<file path="src/rtl/exec_pkg.sv">
// Shared definitions for the CPU run/step sequencer: host command codes,
// sequencer states and step modes.
package exec_pkg;

    localparam logic [2:0] CMD_NOP   = 3'd0;
    localparam logic [2:0] CMD_RUN   = 3'd1;
    localparam logic [2:0] CMD_STOP  = 3'd2;
    localparam logic [2:0] CMD_USTEP = 3'd3;
    localparam logic [2:0] CMD_ISTEP = 3'd4;
    localparam logic [2:0] CMD_RESET = 3'd5;

    typedef enum logic [2:0] {
        ST_RST,
        ST_STOP,
        ST_PH_A,
        ST_PH_B,
        ST_HALT
    } state_t;

    typedef enum logic [1:0] {
        MODE_RUN,
        MODE_USTEP,
        MODE_ISTEP
    } mode_t;

endpackage

</file>
<file path="src/rtl/exec_controller_phase_divider.sv">
// Idle-cycle counter shared by both phases: samples div on each strobe and
// flags the last cycle of the phase (the strobe cycle itself when div is 0).
module phase_divider #(
    parameter int DIV_W = 16
) (
    input  logic             clk,
    input  logic             rstn,
    input  logic             strobe,
    input  logic [DIV_W-1:0] div,
    output logic             expire
);

    logic [DIV_W-1:0] cnt;

    always_ff @(posedge clk) begin
        if (!rstn) begin
            cnt <= '0;
        end else if (strobe) begin
            cnt <= (div == '0) ? '0 : div - DIV_W'(1);
        end else if (cnt != '0) begin
            cnt <= cnt - DIV_W'(1);
        end
    end

    always_comb begin
        expire = strobe ? (div == '0) : (cnt == '0);
    end

endmodule

</file>
<file path="src/rtl/exec_controller.sv">
// Run/step sequencer: generates the datapath and control phase strobes, the
// CPU reset and ctrlen, and obeys host run/stop/step/reset commands.
module exec_controller
    import exec_pkg::*;
#(
    parameter int DIV_W      = 16,
    parameter int RST_CYCLES = 4,
    parameter int CNT_W      = 16
) (
    input  logic             clk,
    input  logic             rstn,
    input  logic             cmd_valid,
    input  logic [2:0]       cmd,
    output logic             cmd_ready,
    input  logic [DIV_W-1:0] div,
    input  logic             brk_en,
    input  logic             hlt,
    input  logic             brk,
    input  logic             step_resetn,
    output logic             cpu_clk_en,
    output logic             cpu_iclk_en,
    output logic             cpu_rst,
    output logic             ctrlen,
    output logic             running,
    output logic             halted,
    output logic             brk_hit,
    output logic [CNT_W-1:0] tick_cnt
);

    localparam int HOLD_W = $clog2(RST_CYCLES + 1);

    state_t            state, state_next;
    mode_t             mode, mode_sel;
    logic [HOLD_W-1:0] hold;
    logic              stop_pend;
    logic              hlt_q, brk_q, srn_q;
    logic              hlt_s, brk_s, srn_s;
    logic              strobe, expire;
    logic              cmd_fire, is_reset, is_stop, is_go;
    logic              in_run, tick_done, brk_stop;

    assign strobe = cpu_clk_en | cpu_iclk_en;

    phase_divider #(
        .DIV_W(DIV_W)
    ) u_phase_divider (
        .clk   (clk),
        .rstn  (rstn),
        .strobe(strobe),
        .div   (div),
        .expire(expire)
    );

    always_comb begin
        cmd_fire  = cmd_valid && cmd_ready;
        is_reset  = cmd_fire && (cmd == CMD_RESET);
        is_stop   = cmd_fire && (cmd == CMD_STOP);
        is_go     = cmd_fire && (state == ST_STOP) &&
                    ((cmd == CMD_RUN) || (cmd == CMD_USTEP) || (cmd == CMD_ISTEP));
        mode_sel  = MODE_RUN;
        if (cmd == CMD_USTEP) mode_sel = MODE_USTEP;
        else if (cmd == CMD_ISTEP) mode_sel = MODE_ISTEP;
        in_run    = (state == ST_PH_A) || (state == ST_PH_B);
        tick_done = (state == ST_PH_B) && expire;
        // When div is 0 the decision falls on the B strobe cycle itself.
        hlt_s     = cpu_iclk_en ? hlt : hlt_q;
        brk_s     = cpu_iclk_en ? brk : brk_q;
        srn_s     = cpu_iclk_en ? step_resetn : srn_q;
    end

    always_ff @(posedge clk) begin
        if (!rstn) state <= ST_RST;
        else       state <= state_next;
    end

    always_comb begin
        state_next = state;
        brk_stop   = 1'b0;
        case (state)
            ST_RST:  if (hold == HOLD_W'(1)) state_next = ST_STOP;
            ST_STOP: if (is_go) state_next = ST_PH_A;
            ST_PH_A: if (expire) state_next = ST_PH_B;
            ST_PH_B: begin
                if (expire) begin
                    if (hlt_s) begin
                        state_next = ST_HALT;
                    end else if (brk_s && brk_en) begin
                        state_next = ST_STOP;
                        brk_stop   = 1'b1;
                    end else if (stop_pend || is_stop || (mode == MODE_USTEP) ||
                                 ((mode == MODE_ISTEP) && !srn_s)) begin
                        state_next = ST_STOP;
                    end else begin
                        state_next = ST_PH_A;
                    end
                end
            end
            ST_HALT: state_next = ST_HALT;
            default: state_next = ST_RST;
        endcase
        if (is_reset) begin
            state_next = ST_RST;
            brk_stop   = 1'b0;
        end
    end

    always_comb begin
        cmd_ready = (state != ST_RST);
        ctrlen    = (state != ST_RST);
        cpu_rst   = (state == ST_RST);
        running   = in_run;
        halted    = (state == ST_HALT);
    end

    always_ff @(posedge clk) begin
        if (!rstn || is_reset) begin
            hold        <= HOLD_W'(RST_CYCLES);
            cpu_clk_en  <= 1'b0;
            cpu_iclk_en <= 1'b0;
            brk_hit     <= 1'b0;
            tick_cnt    <= '0;
            mode        <= MODE_RUN;
            stop_pend   <= 1'b0;
            hlt_q       <= 1'b0;
            brk_q       <= 1'b0;
            srn_q       <= 1'b1;
        end else begin
            cpu_clk_en  <= (state_next == ST_PH_A) && (state != ST_PH_A);
            cpu_iclk_en <= (state_next == ST_PH_B) && (state != ST_PH_B);
            if ((state == ST_RST) && (hold != '0)) hold <= hold - HOLD_W'(1);
            if (is_go) begin
                mode    <= mode_sel;
                brk_hit <= 1'b0;
            end
            if (brk_stop) brk_hit <= 1'b1;
            if (tick_done) tick_cnt <= tick_cnt + CNT_W'(1);
            if (in_run && (state_next != ST_PH_A) && (state_next != ST_PH_B))
                stop_pend <= 1'b0;
            else if (in_run && is_stop)
                stop_pend <= 1'b1;
            if (cpu_iclk_en) begin
                hlt_q <= hlt;
                brk_q <= brk;
                srn_q <= step_resetn;
            end
        end
    end

endmodule
</file>
<file path="config.mk">
export PLATFORM = asap7
export DESIGN_NAME = exec_controller
export DESIGN_NICKNAME = d
export VERILOG_FILES = /design/src/rtl/exec_pkg.sv /design/src/rtl/exec_controller_phase_divider.sv /design/src/rtl/exec_controller.sv
export SDC_FILE = /design/constraint.sdc
export NUM_CORES = 1
export LEC_CHECK = 0
export BUFFER_PORTS_ARGS = -buffer_cell BUFx2_ASAP7_75t_R
export CAP_MARGIN = 20
export CORE_MARGIN = 1
export CORE_UTILIZATION = 25
export CORNER = TC
export CTS_BUF_LIST = BUFx4_ASAP7_75t_R BUFx8_ASAP7_75t_R
export DETAILED_ROUTE_END_ITERATION = 8
export MAX_ROUTING_LAYER = M5
export SYNTH_ARGS = -nofsm -noshare
export SYNTH_HDL_FRONTEND = slang
export SYNTH_SLANG_ARGS = --single-unit
</file>
<file path="constraint.sdc">
# times in ps, capacitances in fF
create_clock -name clk -period 530 [get_ports clk]
set_input_delay 53 -clock clk [delete_from_list [all_inputs] [get_ports clk]]
set_output_delay 53 -clock clk [all_outputs]
set_load 1 [all_outputs]
</file>
### After elaboration in Yosys (flattened, before gate mapping)

Index checks and enable logic that the tools add are counted.

* register bits after elaboration: 47
* bits of input ports: 26
* output and inout port bits: 24
* logic and storage cells: 92

* $add $sub $neg: 4
* equality and inequality tests: 18
* multiplexer cells: 25
* bitwise logic cells: 1
* reductions and logical operators: 32

Operators by type and width (number)
* $mux W16: 3
* $logic_not A16 Y1: 2
* $sub A16 B1 Y16 const B: 2
* $eq A3 B2 Y1 const B: 6
* $mux W3: 6
* $add A16 B1 Y16 const B: 1
* $reduce_bool A16 Y1: 1
* $pmux W3 S5: 1
* $logic_and A1 B1 Y1: 14
* $ne A3 B2 Y1 const B: 4
* $mux W1: 11
* $eq A3 B1 Y1 const B: 3
* $eq A3 B3 Y1 const B: 3
* $mux W2: 4
* $logic_or A1 B1 Y1: 7
* $reduce_bool A3 Y1: 2
* $reduce_bool A2 Y1: 2
* $logic_not A3 Y1: 1
* $sub A3 B1 Y3 const B: 1
* $eq A2 B1 Y1 const B: 1
* $eq A2 B2 Y1 const B: 1
* $logic_not A1 Y1: 2
* $reduce_or A2 Y1: 1
* $or A1 B1 Y1: 1

### Depth between registers and ports, before layout

Gate-level depths: netlist of run 1.

* depth in word-level cells: 16
* gate-level depth with buffers: 9

### By module

A second synthesis of run 1 with hierarchy kept.

* cell total of the unflattened synthesis: 303
* area total of the unflattened synthesis: 39.220 um^2

Modules (own cells, without submodules)
* exec_controller: instances 1, cells an instance 178, area an instance 22.176 um^2
* phase_divider: instances 1, cells an instance 125, area an instance 17.044 um^2

### Worst setup path after synthesis of run 1

Ideal clock, no wire load.

* path kind: in2reg
* from: input div[3]
* to: register brk_hit
* library setup time: 21.5 ps
* arrival: 311.6 ps
* path slack: 197.0 ps
* stages: 9
* buffers on the path: 3
* cell sequence: OR4x1 > OR4x1 > BUFx6f > OR3x1 > BUFx6f > AO21x2 > BUFx6f > OR3x1 > AOI21x1

* cells in the longest elaborated chain, start to end: 6
* elaborated cells between the ends (all ways): 7
* classes of those cells: 5 x mux; 2 x reduce/logical

Ends and longest elaborated chain
* from (decl): line exec_controller.sv:15 `input logic [DIV_W-1:0] div,`
* $logic_not A16 Y1 *: line exec_controller_phase_divider.sv:26 `expire = strobe ? (div == '0) : (cnt == '0);`
* $mux W1 *: line exec_controller_phase_divider.sv:26
* $mux W1 *: line exec_controller.sv:84 `if (expire) begin`
* $mux W1 *: line exec_controller.sv:79 `case (state)`
* $mux W1 *: line exec_controller.sv:101 `if (is_reset) begin`
* $mux W1 / $reduce_bool A2 Y1 (equally long branches)
* to (signal assigned): line exec_controller.sv:120 `brk_hit <= 1'b0;`
* to (signal assigned): line exec_controller.sv:133 `brk_hit <= 1'b0;`
* to (signal assigned): line exec_controller.sv:135 `if (brk_stop) brk_hit <= 1'b1;`
* to (decl): line exec_controller.sv:26 `output logic brk_hit,`

Mark *: on every way between the ends. The rest lies on a longest branch, timed or not.
A chain may end at the register's enable or synchronous reset.

### Worst setup path in the final report of run 1

* from: register u_phase_divider.cnt[0]
* to: register tick_cnt[5]

* cells in the longest elaborated chain, start to end: 3

Ends and longest elaborated chain
* from (decl): line exec_controller_phase_divider.sv:13 `logic [DIV_W-1:0] cnt;`
* from (signal assigned): line exec_controller_phase_divider.sv:19 `cnt <= (div == '0) ? '0 : div - DIV_W'(1);`
* from (signal assigned): line exec_controller_phase_divider.sv:21 `cnt <= cnt - DIV_W'(1);`
* $logic_not A16 Y1: line exec_controller_phase_divider.sv:26
* $mux W1: line exec_controller_phase_divider.sv:26
* $logic_and A1 B1 Y1: line exec_controller.sv:64 `tick_done = (state == ST_PH_B) && expire;`
* to (signal assigned): line exec_controller.sv:136 `if (tick_done) tick_cnt <= tick_cnt + CNT_W'(1);`
* to (decl): line exec_controller.sv:27 `output logic [CNT_W-1:0] tick_cnt`

No other way between the ends.

==> impl_metrics.py, run 1 <==
metrics = {
    "route": {
        "dr.first_iter.drc_count": 67,
        "viasPerCell": 6.42,
        "drt-pass1-iter-count": 4,
        "wl_um": 822,
        "drc": 0,
        "ant_nets": 0,
        "wl_per_cell_um": 1.75,
        "num_vias": 3023,
    },
    "pwr": {
        "power_frac_seq_pct": 40.4,
        "p_sw_share_pct": 30.9,
        "finalPower_w": 0.000375,
        "p_comb_share_pct": 44.5,
        "p_switching_w": 0.000116,
        "power.internal_w": 0.000259,
        "p_clk_share_pct": 15.2,
        "vdd_ir_drop_max_mv": 1.66,
        "power.density_nw_per_um2": 7880,
        "power_leakage_nw": 43.0,
    },
    "timing": {
        "fin_skew_ps": 5.02,
        "min_period_over_period_pct": 66.5,
        "rsz0062_at_grt": "false",
        "hold_ws_ps": 21.1,
        "tns_ps": 0,
        "finalHoldViolations": 0,
        "timing.final.crit_period_ps": 352,
        "finalSetupViolations": 0,
        "maxSlewViolCount": 0,
        "tightest_slew_ps": 124,
        "slew_headroom_pct": 61.1,
        "clock.fmax_ghz": 2.84,
    },
    "floorplan": {
        "ioPinCount": 50,
        "core_area_um2": 163,
        "die_area_um2": 222,
        "rows": 47,
        "initial_core_util_pct": 25.6,
        "die_x_um": 14.9,
        "die_h_um": 14.9,
    },
    "global_routing": {
        "grt.overflow.total": 0,
        "grt_pass1_vias": 2860,
        "grt_max_degree": 25,
        "grt_usage_pct": 5.93,
        "grt_pass1_wl_mm": 1.34,
    },
    "clocking": {
        "cts_tree": "done",
        "cts_made_buffers": 5,
        "path_clk_slew_ps": 26,
        "cts_max_level": 2,
        "hold_buffers": 0,
        "cts_setup_buffers": 0,
        "clk_path_buf_depth": 2,
        "ctsResizeCount": 0,
        "cts_sinks": 47,
        "clk_latency_ps": 59,
        "clock-root-buffer": "BUFx4",
    },
    "synthesis": {
        "synthCells": 333,
        "yosys_warnings": 1,
        "avgSynthCellArea_um2": 0.125,
        "syn-num-nets": 359,
        "synth-simple-area-share_pct": 30.3,
        "synth_xor_area_share_pct": 8.85,
        "ys_ff_latch": 47,
        "yosysUniqueCellTypes": 32,
        "synth_fa_ha_area_share_pct": 0,
        "synth_area_um2": 41.7,
        "ys_seq_area_share_pct": 32.9,
        "synth_compound_area_share_pct": 21.2,
        "synth_comb_area_leader": "simple AND/OR/NAND/NOR gates",
    },
    "placement": {
        "numPlacedInstances": 463,
        "portBuffers": 49,
        "place_area_um2": 46.8,
        "routabilityCongestion": 0.546,
        "dp_hpwl_um": 641,
    },
    "finish": {
        "seq_area_um2": 13.7,
        "final_cell_area_um2": 47.6,
        "n_antenna_cell": 0,
        "area_growth_pct": 14.2,
        "drive_gt1_share_pct": 39.8,
        "final_cells": 471,
        "fill_cells": 745,
        "multi_input_area_um2": 25.2,
        "nNetsFinal": 402,
    },
    "setup_path": {
        "cp-end-kind": "register",
        "critPathKind": "register to register",
        "cp-start-kind": "register",
        "crit_required_ps": 574,
        "crit_arrival_ps": 396,
        "cp_max_fo": 13,
    },
    "hold_path": {
        "hp-class": "input port to register",
    },
    "flow_run": {
        "cap_violations": 0,
    },
    "run_status": {
        "status": "finished, final reports clean",
    },
}
[flip-flops by register name (all words and copies together), names as in the netlist, 2 cells and up]
register / cells
hold: 3
state: 3
u_phase_divider.cnt: 16
mode: 2
tick_cnt: 16
[per-layer routing]
layer  up-vias  global-route usage [%]  wire (µm)
M6           0                       -          0
M3         134                    8.60        370
M4          28                    1.47         55
M5           0                    1.19         26
M2        1601                    11.0        369
M7           -                       -          0
M1        1260                       -          -
[kinds of logic (layout without fill, tap and decap cells)]
family	after synthesis	after routing
flops	47	47
compound gates	77	77
buf+inv	51	95
simple gates	135	135
xor+xnor	23	23
[final timing paths]
kind	startpoint	to	slack [ps]	depth (start not counted)
hold reg to reg	hold[2]	hold[2]	55	1
setup / recovery	u_phase_divider.cnt[0]	tick_cnt[5]	178	6
hold / removal	rstn	u_phase_divider.cnt[0]	21	2
setup reg to reg	u_phase_divider.cnt[0]	tick_cnt[5]	178	6
[stage by stage]
stage / utilization, % / setup WS [ps]
final: 29.2 / 178
after global routing: 29.2 / 165
after CTS: 29.2 / 178
after detailed placement: 28.7 / 136
after global placement: 28.7 / 140
after floorplan: - / 197
[worst max-delay path, stage by stage, from the launching register on]
cell and delay (ps):
DFFHQNx1 72, AND5x1 59, AND4x1 55, NAND3x1 38
AO21x2 53, OR4x1 45, AOI211x1 16
[layout by cell type, fill, tap and decap left out, drive strengths merged]
cell,netlist,layout
AO31,1,1
AND4,9,9
AND2,27,27
XOR2,1,1
AND3,23,23
OR4,8,8
INV,38,40
NOR2,12,12
AO21,14,14
OA21,18,18
BUF,13,55
XNOR2,22,22
AND5,5,5
AOI21,6,6
OA31,1,1
NAND3,1,1
NOR3,2,2
AO32,10,10
AO211,1,1
OR3,20,20
DFFHQN,47,47
AOI211,2,2
OR2,10,10
OAI21,13,13
OR5,6,6
NAND2,12,12
OA211,9,9
AOI22,1,1
AO221,1,1
[area by class of cell]
class	count	share of cell area, %
sequential	47	28.8
multi-input combinational	235	52.8
timing repair buffer	49	7.51
inverter	38	3.49
tap	94	5.76
clock inverter	2	0.306
clock buffer	6	1.29
[synthesized netlist by cell type]
cell type,instances,area [µm²]
DFFHQNx1,47,13.7
INVx1,38,1.66
AND2x2,27,2.36
XNOR2x2,22,3.53
AND3x1,21,1.84
OR3x1,20,1.75
OA21x2,18,1.84
AO21x1,13,1.14
OAI21x1,13,1.52
NAND2x1,12,1.05
NOR2x1,12,1.05
AO32x1,10,1.17
BUFx2,10,0.729
OR2x2,10,0.875
AND4x1,9,0.919
OA211x2,9,1.05
OR4x1,8,0.816
AOI21x1,6,0.700
OR5x1,6,0.700
AND5x1,5,0.583
BUFx6f,3,0.437
AND3x2,2,0.204
AOI211x1,2,0.350
NOR3x1,2,0.321
AO211x2,1,0.233
AO21x2,1,0.102
AO221x1,1,0.146
AO31x2,1,0.233
AOI22x1,1,0.146
NAND3x1,1,0.160
OA31x2,1,0.219
XOR2x2,1,0.160
[power by group through the flow]
stage          Combinational (W)   Clock, W  Sequential [W]
2_1_floorplan           0.000152          0        0.000154
3_5_place_dp            0.000166          0        0.000156
5_1_grt                 0.000174  0.0000613        0.000153
6_report                0.000167  0.0000569        0.000151
4_1_cts                 0.000167  0.0000581        0.000151
3_3_place_gp            0.000165          0        0.000156
(Power assumes the default switching activity.)
==> inputs of run 2 (changes only) <==
clock period = 310 ps   (was 530 ps; I/O delays follow)
==> run 2 against run 1 <==
Net effect: sequential share of layout area down 1.9 points; highest routed layer unchanged; via count rose by 6.2%; routed wire length up 2.1%; worst setup slack lost 170 ps; largest cell class unchanged.
==> impl_metrics.py, run 2 (same netlist as run 1, synthesis figures left out) <==
metrics = {
    "floorplan": {
        "die_area_um2": 222,
        "ioPinCount": 50,
        "die_x_um": 14.9,
        "die_h_um": 14.9,
        "core_area_um2": 163,
        "initial_core_util_pct": 25.6,
        "rows": 47,
    },
    "timing": {
        "fin_skew_ps": 4.15,
        "rsz0062_at_grt": "false",
        "finalSetupViolations": 0,
        "clock.fmax_ghz": 3.32,
        "maxSlewViolCount": 0,
        "slew_headroom_pct": 76.7,
        "finalHoldViolations": 0,
        "min_period_over_period_pct": 97.1,
        "tns_ps": 0,
        "timing.final.crit_period_ps": 301,
        "tightest_slew_ps": 74.6,
    },
    "global_routing": {
        "grt_usage_pct": 6.04,
        "grt.overflow.total": 0,
        "grt_pass1_wl_mm": 1.37,
        "grt_pass1_vias": 3002,
        "grt_max_degree": 20,
    },
    "finish": {
        "final_cell_area_um2": 50.9,
        "nNetsFinal": 437,
        "drive_gt1_share_pct": 45.4,
        "area_growth_pct": 22.2,
        "n_antenna_cell": 0,
        "final_cell_mix": "BUFx2, DFFHQNx1, INVx1",
        "largest_registers": "tick_cnt (16), u_phase_divider.cnt (16)",
        "final_common_cell": "BUFx2",
    },
    "setup_path": {
        "critPathKind": "register to register",
        "crit_arrival_ps": 348,
        "cp-end-kind": "register",
        "r2r.worst_path.cells": 7,
        "r2r_end": "cpu_clk_en",
        "cp_max_fo": 5,
        "cp-start-kind": "register",
        "rr_startpoint": "u_phase_divider.cnt[4]",
        "reg2reg_setup_slack_ps": 9,
        "crit_required_ps": 357,
    },
    "pwr": {
        "finalPower_w": 0.000680,
        "power.density_nw_per_um2": 13300,
        "vdd_ir_drop_max_mv": 2.89,
        "power_leakage_nw": 48.8,
    },
    "hold_path": {
        "hold-path-endpoint": "u_phase_divider.cnt[15]",
        "worstHoldStart": "div[15]",
        "hp-class": "input port to register",
        "min_path_cells": 3,
    },
    "clocking": {
        "clock-root-buffer": "BUFx4",
        "cts_made_buffers": 5,
        "cts_tree": "done",
        "path_clk_slew_ps": 29,
        "clk_latency_ps": 59,
        "cts_max_level": 2,
        "clk_path_buf_depth": 2,
        "cts_sinks": 47,
        "ctsResizeCount": 0,
    },
    "route": {
        "ant_nets": 0,
        "num_vias": 3210,
        "viasPerCell": 6.34,
        "drt-pass1-iter-count": 4,
        "wl_per_cell_um": 1.66,
        "drc": 0,
        "wl_um": 839,
        "dr.first_iter.drc_count": 71,
    },
    "placement": {
        "dp_hpwl_um": 675,
        "routabilityCongestion": 0.546,
        "place_area_um2": 50.1,
        "portBuffers": 49,
    },
    "run_status": {
        "status": "finished, final reports clean",
    },
    "flow_run": {
        "cap_violations": 0,
    },
}
run 2: layout make-up:
type | count | area [µm²]
Clock buffer | 5 | 0.510
Sequential cell | 47 | 13.7
Clock inverter | 3 | 0.292
Timing Repair Buffer | 84 | 6.68
Multi-Input combinational cell | 235 | 25.3
Inverter | 38 | 1.66
Fill cell | 745 | 112
Tap cell | 94 | 2.74
run 2: what timing repair did:
action                                 CTS  global route
endpoints found under the hold margin    1             0
setup buffers                            0             0
hold buffers                             1             0
run 2: layer usage:
metal / wire length (µm) / track usage [%] / vias to the layer above / share of wire, %
M1: - / - / 1330 / -
M2: 377 / 11.4 / 1699 / 45
M3: 375 / 8.66 / 158 / 45
M4: 67 / 1.40 / 23 / 8.0
M5: 20 / 1.17 / 0 / 2.4
M6: 0 / - / 0 / 0
M7: 0 / - / - / 0
run 2: through the flow:
| stage | utilization (%) | hold slack [ps] | std cells | worst slack, ps |
|---|---|---|---|---|
| 4_1_cts | 31.2 | 5.40 | 506 | 9.95 |
| 3_3_place_gp | 30.7 | 54.7 | 497 | 0.525 |
| 3_5_place_dp | 30.7 | 55.3 | 497 | -0.542 |
| 2_1_floorplan | - | 33.1 | 333 | 0.951 |
| 5_1_grt | 31.2 | 5.26 | 506 | 0.335 |
| 6_report | 31.2 | 6.40 | 506 | 9.01 |
run 2: power by group:
group / switching [W] / internal (W)
Clock: 0.0000653 / 0.0000352
Combinational: 0.000122 / 0.000204
Sequential: 0.0000236 / 0.000229
Total: 0.000211 / 0.000468
run 2: critical path, cell delays in order (launching register included):
cell and delay [ps]:
DFFHQNx1 62, AND5x2 46, AND4x2 48, NAND3x1 22
BUFx3 29, NAND2x1 14, AO21x1 26, AND5x1 41
run 2: worst max path at each step:
| stage | start | endpoint | slack (ps) | cells past startpoint |
|---|---|---|---|---|
| floorplan | u_phase_divider.cnt[0] | brk_hit | 1 | 7 |
| global placement | div[7] | tick_cnt[5] | 0.5 | 7 |
| detailed placement | div[7] | tick_cnt[5] | -0.5 | 7 |
| CTS | u_phase_divider.cnt[4] | cpu_clk_en | 10 | 7 |
| global route | u_phase_divider.cnt[4] | cpu_clk_en | 0.3 | 7 |
| finish | u_phase_divider.cnt[4] | cpu_clk_en | 9 | 7 |
==> inputs of run 3 (changes only) <==
REMOVE_ABC_BUFFERS = 1   (was default)
clock period = 331 ps   (was 310 ps; I/O delays follow)
==> run 3 against run 2 <==
Net effect: non-clock buffer count decreased by 18; highest routed layer unchanged; critical path type unchanged; routed wire length rose by 2.5%; global-route usage grew 0.051 points; die area unchanged; clock skew grew 1.3 ps; sequential share of layout area grew 0.89 points; cell area decreased by 3.2%; flip-flop and latch count unchanged.
==> impl_metrics.py, run 3 (same netlist as run 1, synthesis figures left out) <==
metrics = {
    "route": {
        "wl_m4_um": 50,
        "num_vias": 3099,
        "top_layer_used": "M5",
        "wl_m3_um": 395,
        "wl_per_cell_um": 1.76,
        "ant_nets": 0,
        "drc": 0,
        "viasPerCell": 6.35,
        "m2Wirelength_um": 379,
        "drt-pass1-iter-count": 3,
        "dr.first_iter.drc_count": 58,
        "wl_um": 860,
    },
    "setup_path": {
        "critPathKind": "register to register",
        "cp-start-kind": "register",
        "crit_arrival_ps": 360,
        "cp_max_fo": 13,
        "crit_required_ps": 377,
        "cp-end-kind": "register",
    },
    "finish": {
        "largest_registers": "tick_cnt (16), u_phase_divider.cnt (16)",
        "drive_gt1_share_pct": 42.4,
        "final_common_cell": "BUFx2",
        "area_growth_pct": 18.3,
        "utilization_pct": 30.2,
        "nNetsFinal": 419,
        "n_antenna_cell": 0,
        "final_cells": 488,
        "final_cell_mix": "BUFx2, DFFHQNx1, INVx1",
    },
    "run_status": {
        "status": "finished, final reports clean",
    },
    "floorplan": {
        "ioPinCount": 50,
        "rows": 47,
        "core_area_um2": 163,
        "die_x_um": 14.9,
        "initial_core_util_pct": 25.6,
        "die_h_um": 14.9,
        "die_area_um2": 222,
    },
    "timing": {
        "finalHoldViolations": 0,
        "min_period_over_period_pct": 94.9,
        "setup_ws_ps": 16.7,
        "tightest_slew_ps": 87.3,
        "rsz0062_at_grt": "false",
        "timing.final.crit_period_ps": 314,
        "finalSetupViolations": 0,
        "hold_ws_ps": 8.58,
        "fin_skew_ps": 5.42,
        "tns_ps": 0,
        "slew_headroom_pct": 72.7,
        "clock.fmax_ghz": 3.18,
        "maxSlewViolCount": 0,
    },
    "clocking": {
        "cts_tree": "done",
        "cts_made_buffers": 5,
        "cts_max_level": 2,
        "clk_path_buf_depth": 2,
        "path_clk_slew_ps": 29,
        "clock-root-buffer": "BUFx4",
        "cts_sinks": 47,
        "ctsResizeCount": 0,
        "clk_latency_ps": 60,
    },
    "placement": {
        "portBuffers": 49,
        "dpl_worst_slack_ps": 14.2,
        "numPlacedInstances": 479,
        "dp_hpwl_um": 690,
        "routabilityCongestion": 0.575,
    },
    "global_routing": {
        "grt_pass1_vias": 3075,
        "grt.overflow.total": 0,
        "grt_pass1_wl_mm": 1.39,
        "grt_max_degree": 18,
        "grt_usage_pct": 6.09,
    },
    "pwr": {
        "vdd_ir_drop_max_mv": 3.21,
        "power_leakage_nw": 45.8,
        "power.density_nw_per_um2": 12600,
    },
    "hold_path": {
        "hp-class": "input port to register",
    },
    "flow_run": {
        "cap_violations": 0,
    },
}
==> run 3: cell count changes in the layout (fill, tap and decap cells not counted), sizes merged <==
cell,before,now
INV,41,40
CKINVDC,0,1
BUF,89,71
==> run 3: layer usage <==
layer	track usage [%]	vias up
M7	-	-
M6	-	0
M5	1.61	0
M4	1.16	31
M3	9.04	130
M2	11.0	1644
M1	-	1294
==> run 3: layout make-up <==
class                   instances  area [µm²]
inverters                      38        1.66
repair buffers                 66        5.04
clock inverters                 3       0.481
flip-flops and latches         47        13.7
well taps                      94        2.74
fillers                       765         114
multi-input cells             235        25.2
clock buffers                   5       0.510
==> run 3: power breakdown <==
| group | internal [W] | switching [W] | total (W) |
|---|---|---|---|
| combinational | 0.000179 | 0.000109 | 0.000288 |
| sequential | 0.000215 | 0.0000248 | 0.000240 |
| clock | 0.0000326 | 0.0000619 | 0.0000946 |
| total | 0.000426 | 0.000196 | 0.000622 |
==> run 3: metrics by stage <==
stage	power, W	instance area (µm²)
floorplan	0.000486	40.5
global placement	0.000531	48.2
detailed placement	0.000534	48.2
CTS	0.000624	49.3
global route	0.000643	49.3
finish	0.000622	49.3
==> run 3: timing repair <==
item,4_1_cts,5_1_grt
hold endpoints to repair,1,0
hold buffers,1,0
setup endpoints to repair,0,0
setup buffers,0,0
==> run 3: final timing paths <==
kind	to	cells after the start	startpoint	slack, ps
worst min-delay path	u_phase_divider.cnt[15]	3	div[15]	9
worst max register to register	tick_cnt[5]	6	u_phase_divider.cnt[3]	17
worst max-delay path	tick_cnt[5]	6	u_phase_divider.cnt[3]	17
worst min register to register	hold[2]	1	hold[2]	56
==> run 3: critical path, cell delays in order, from the launching register on <==
cell      delay, ps
DFFHQNx1         65
AND5x1           48
AND4x1           52
NAND3x1          26
AO21x2           49
OR4x1            45
AOI211x1         15
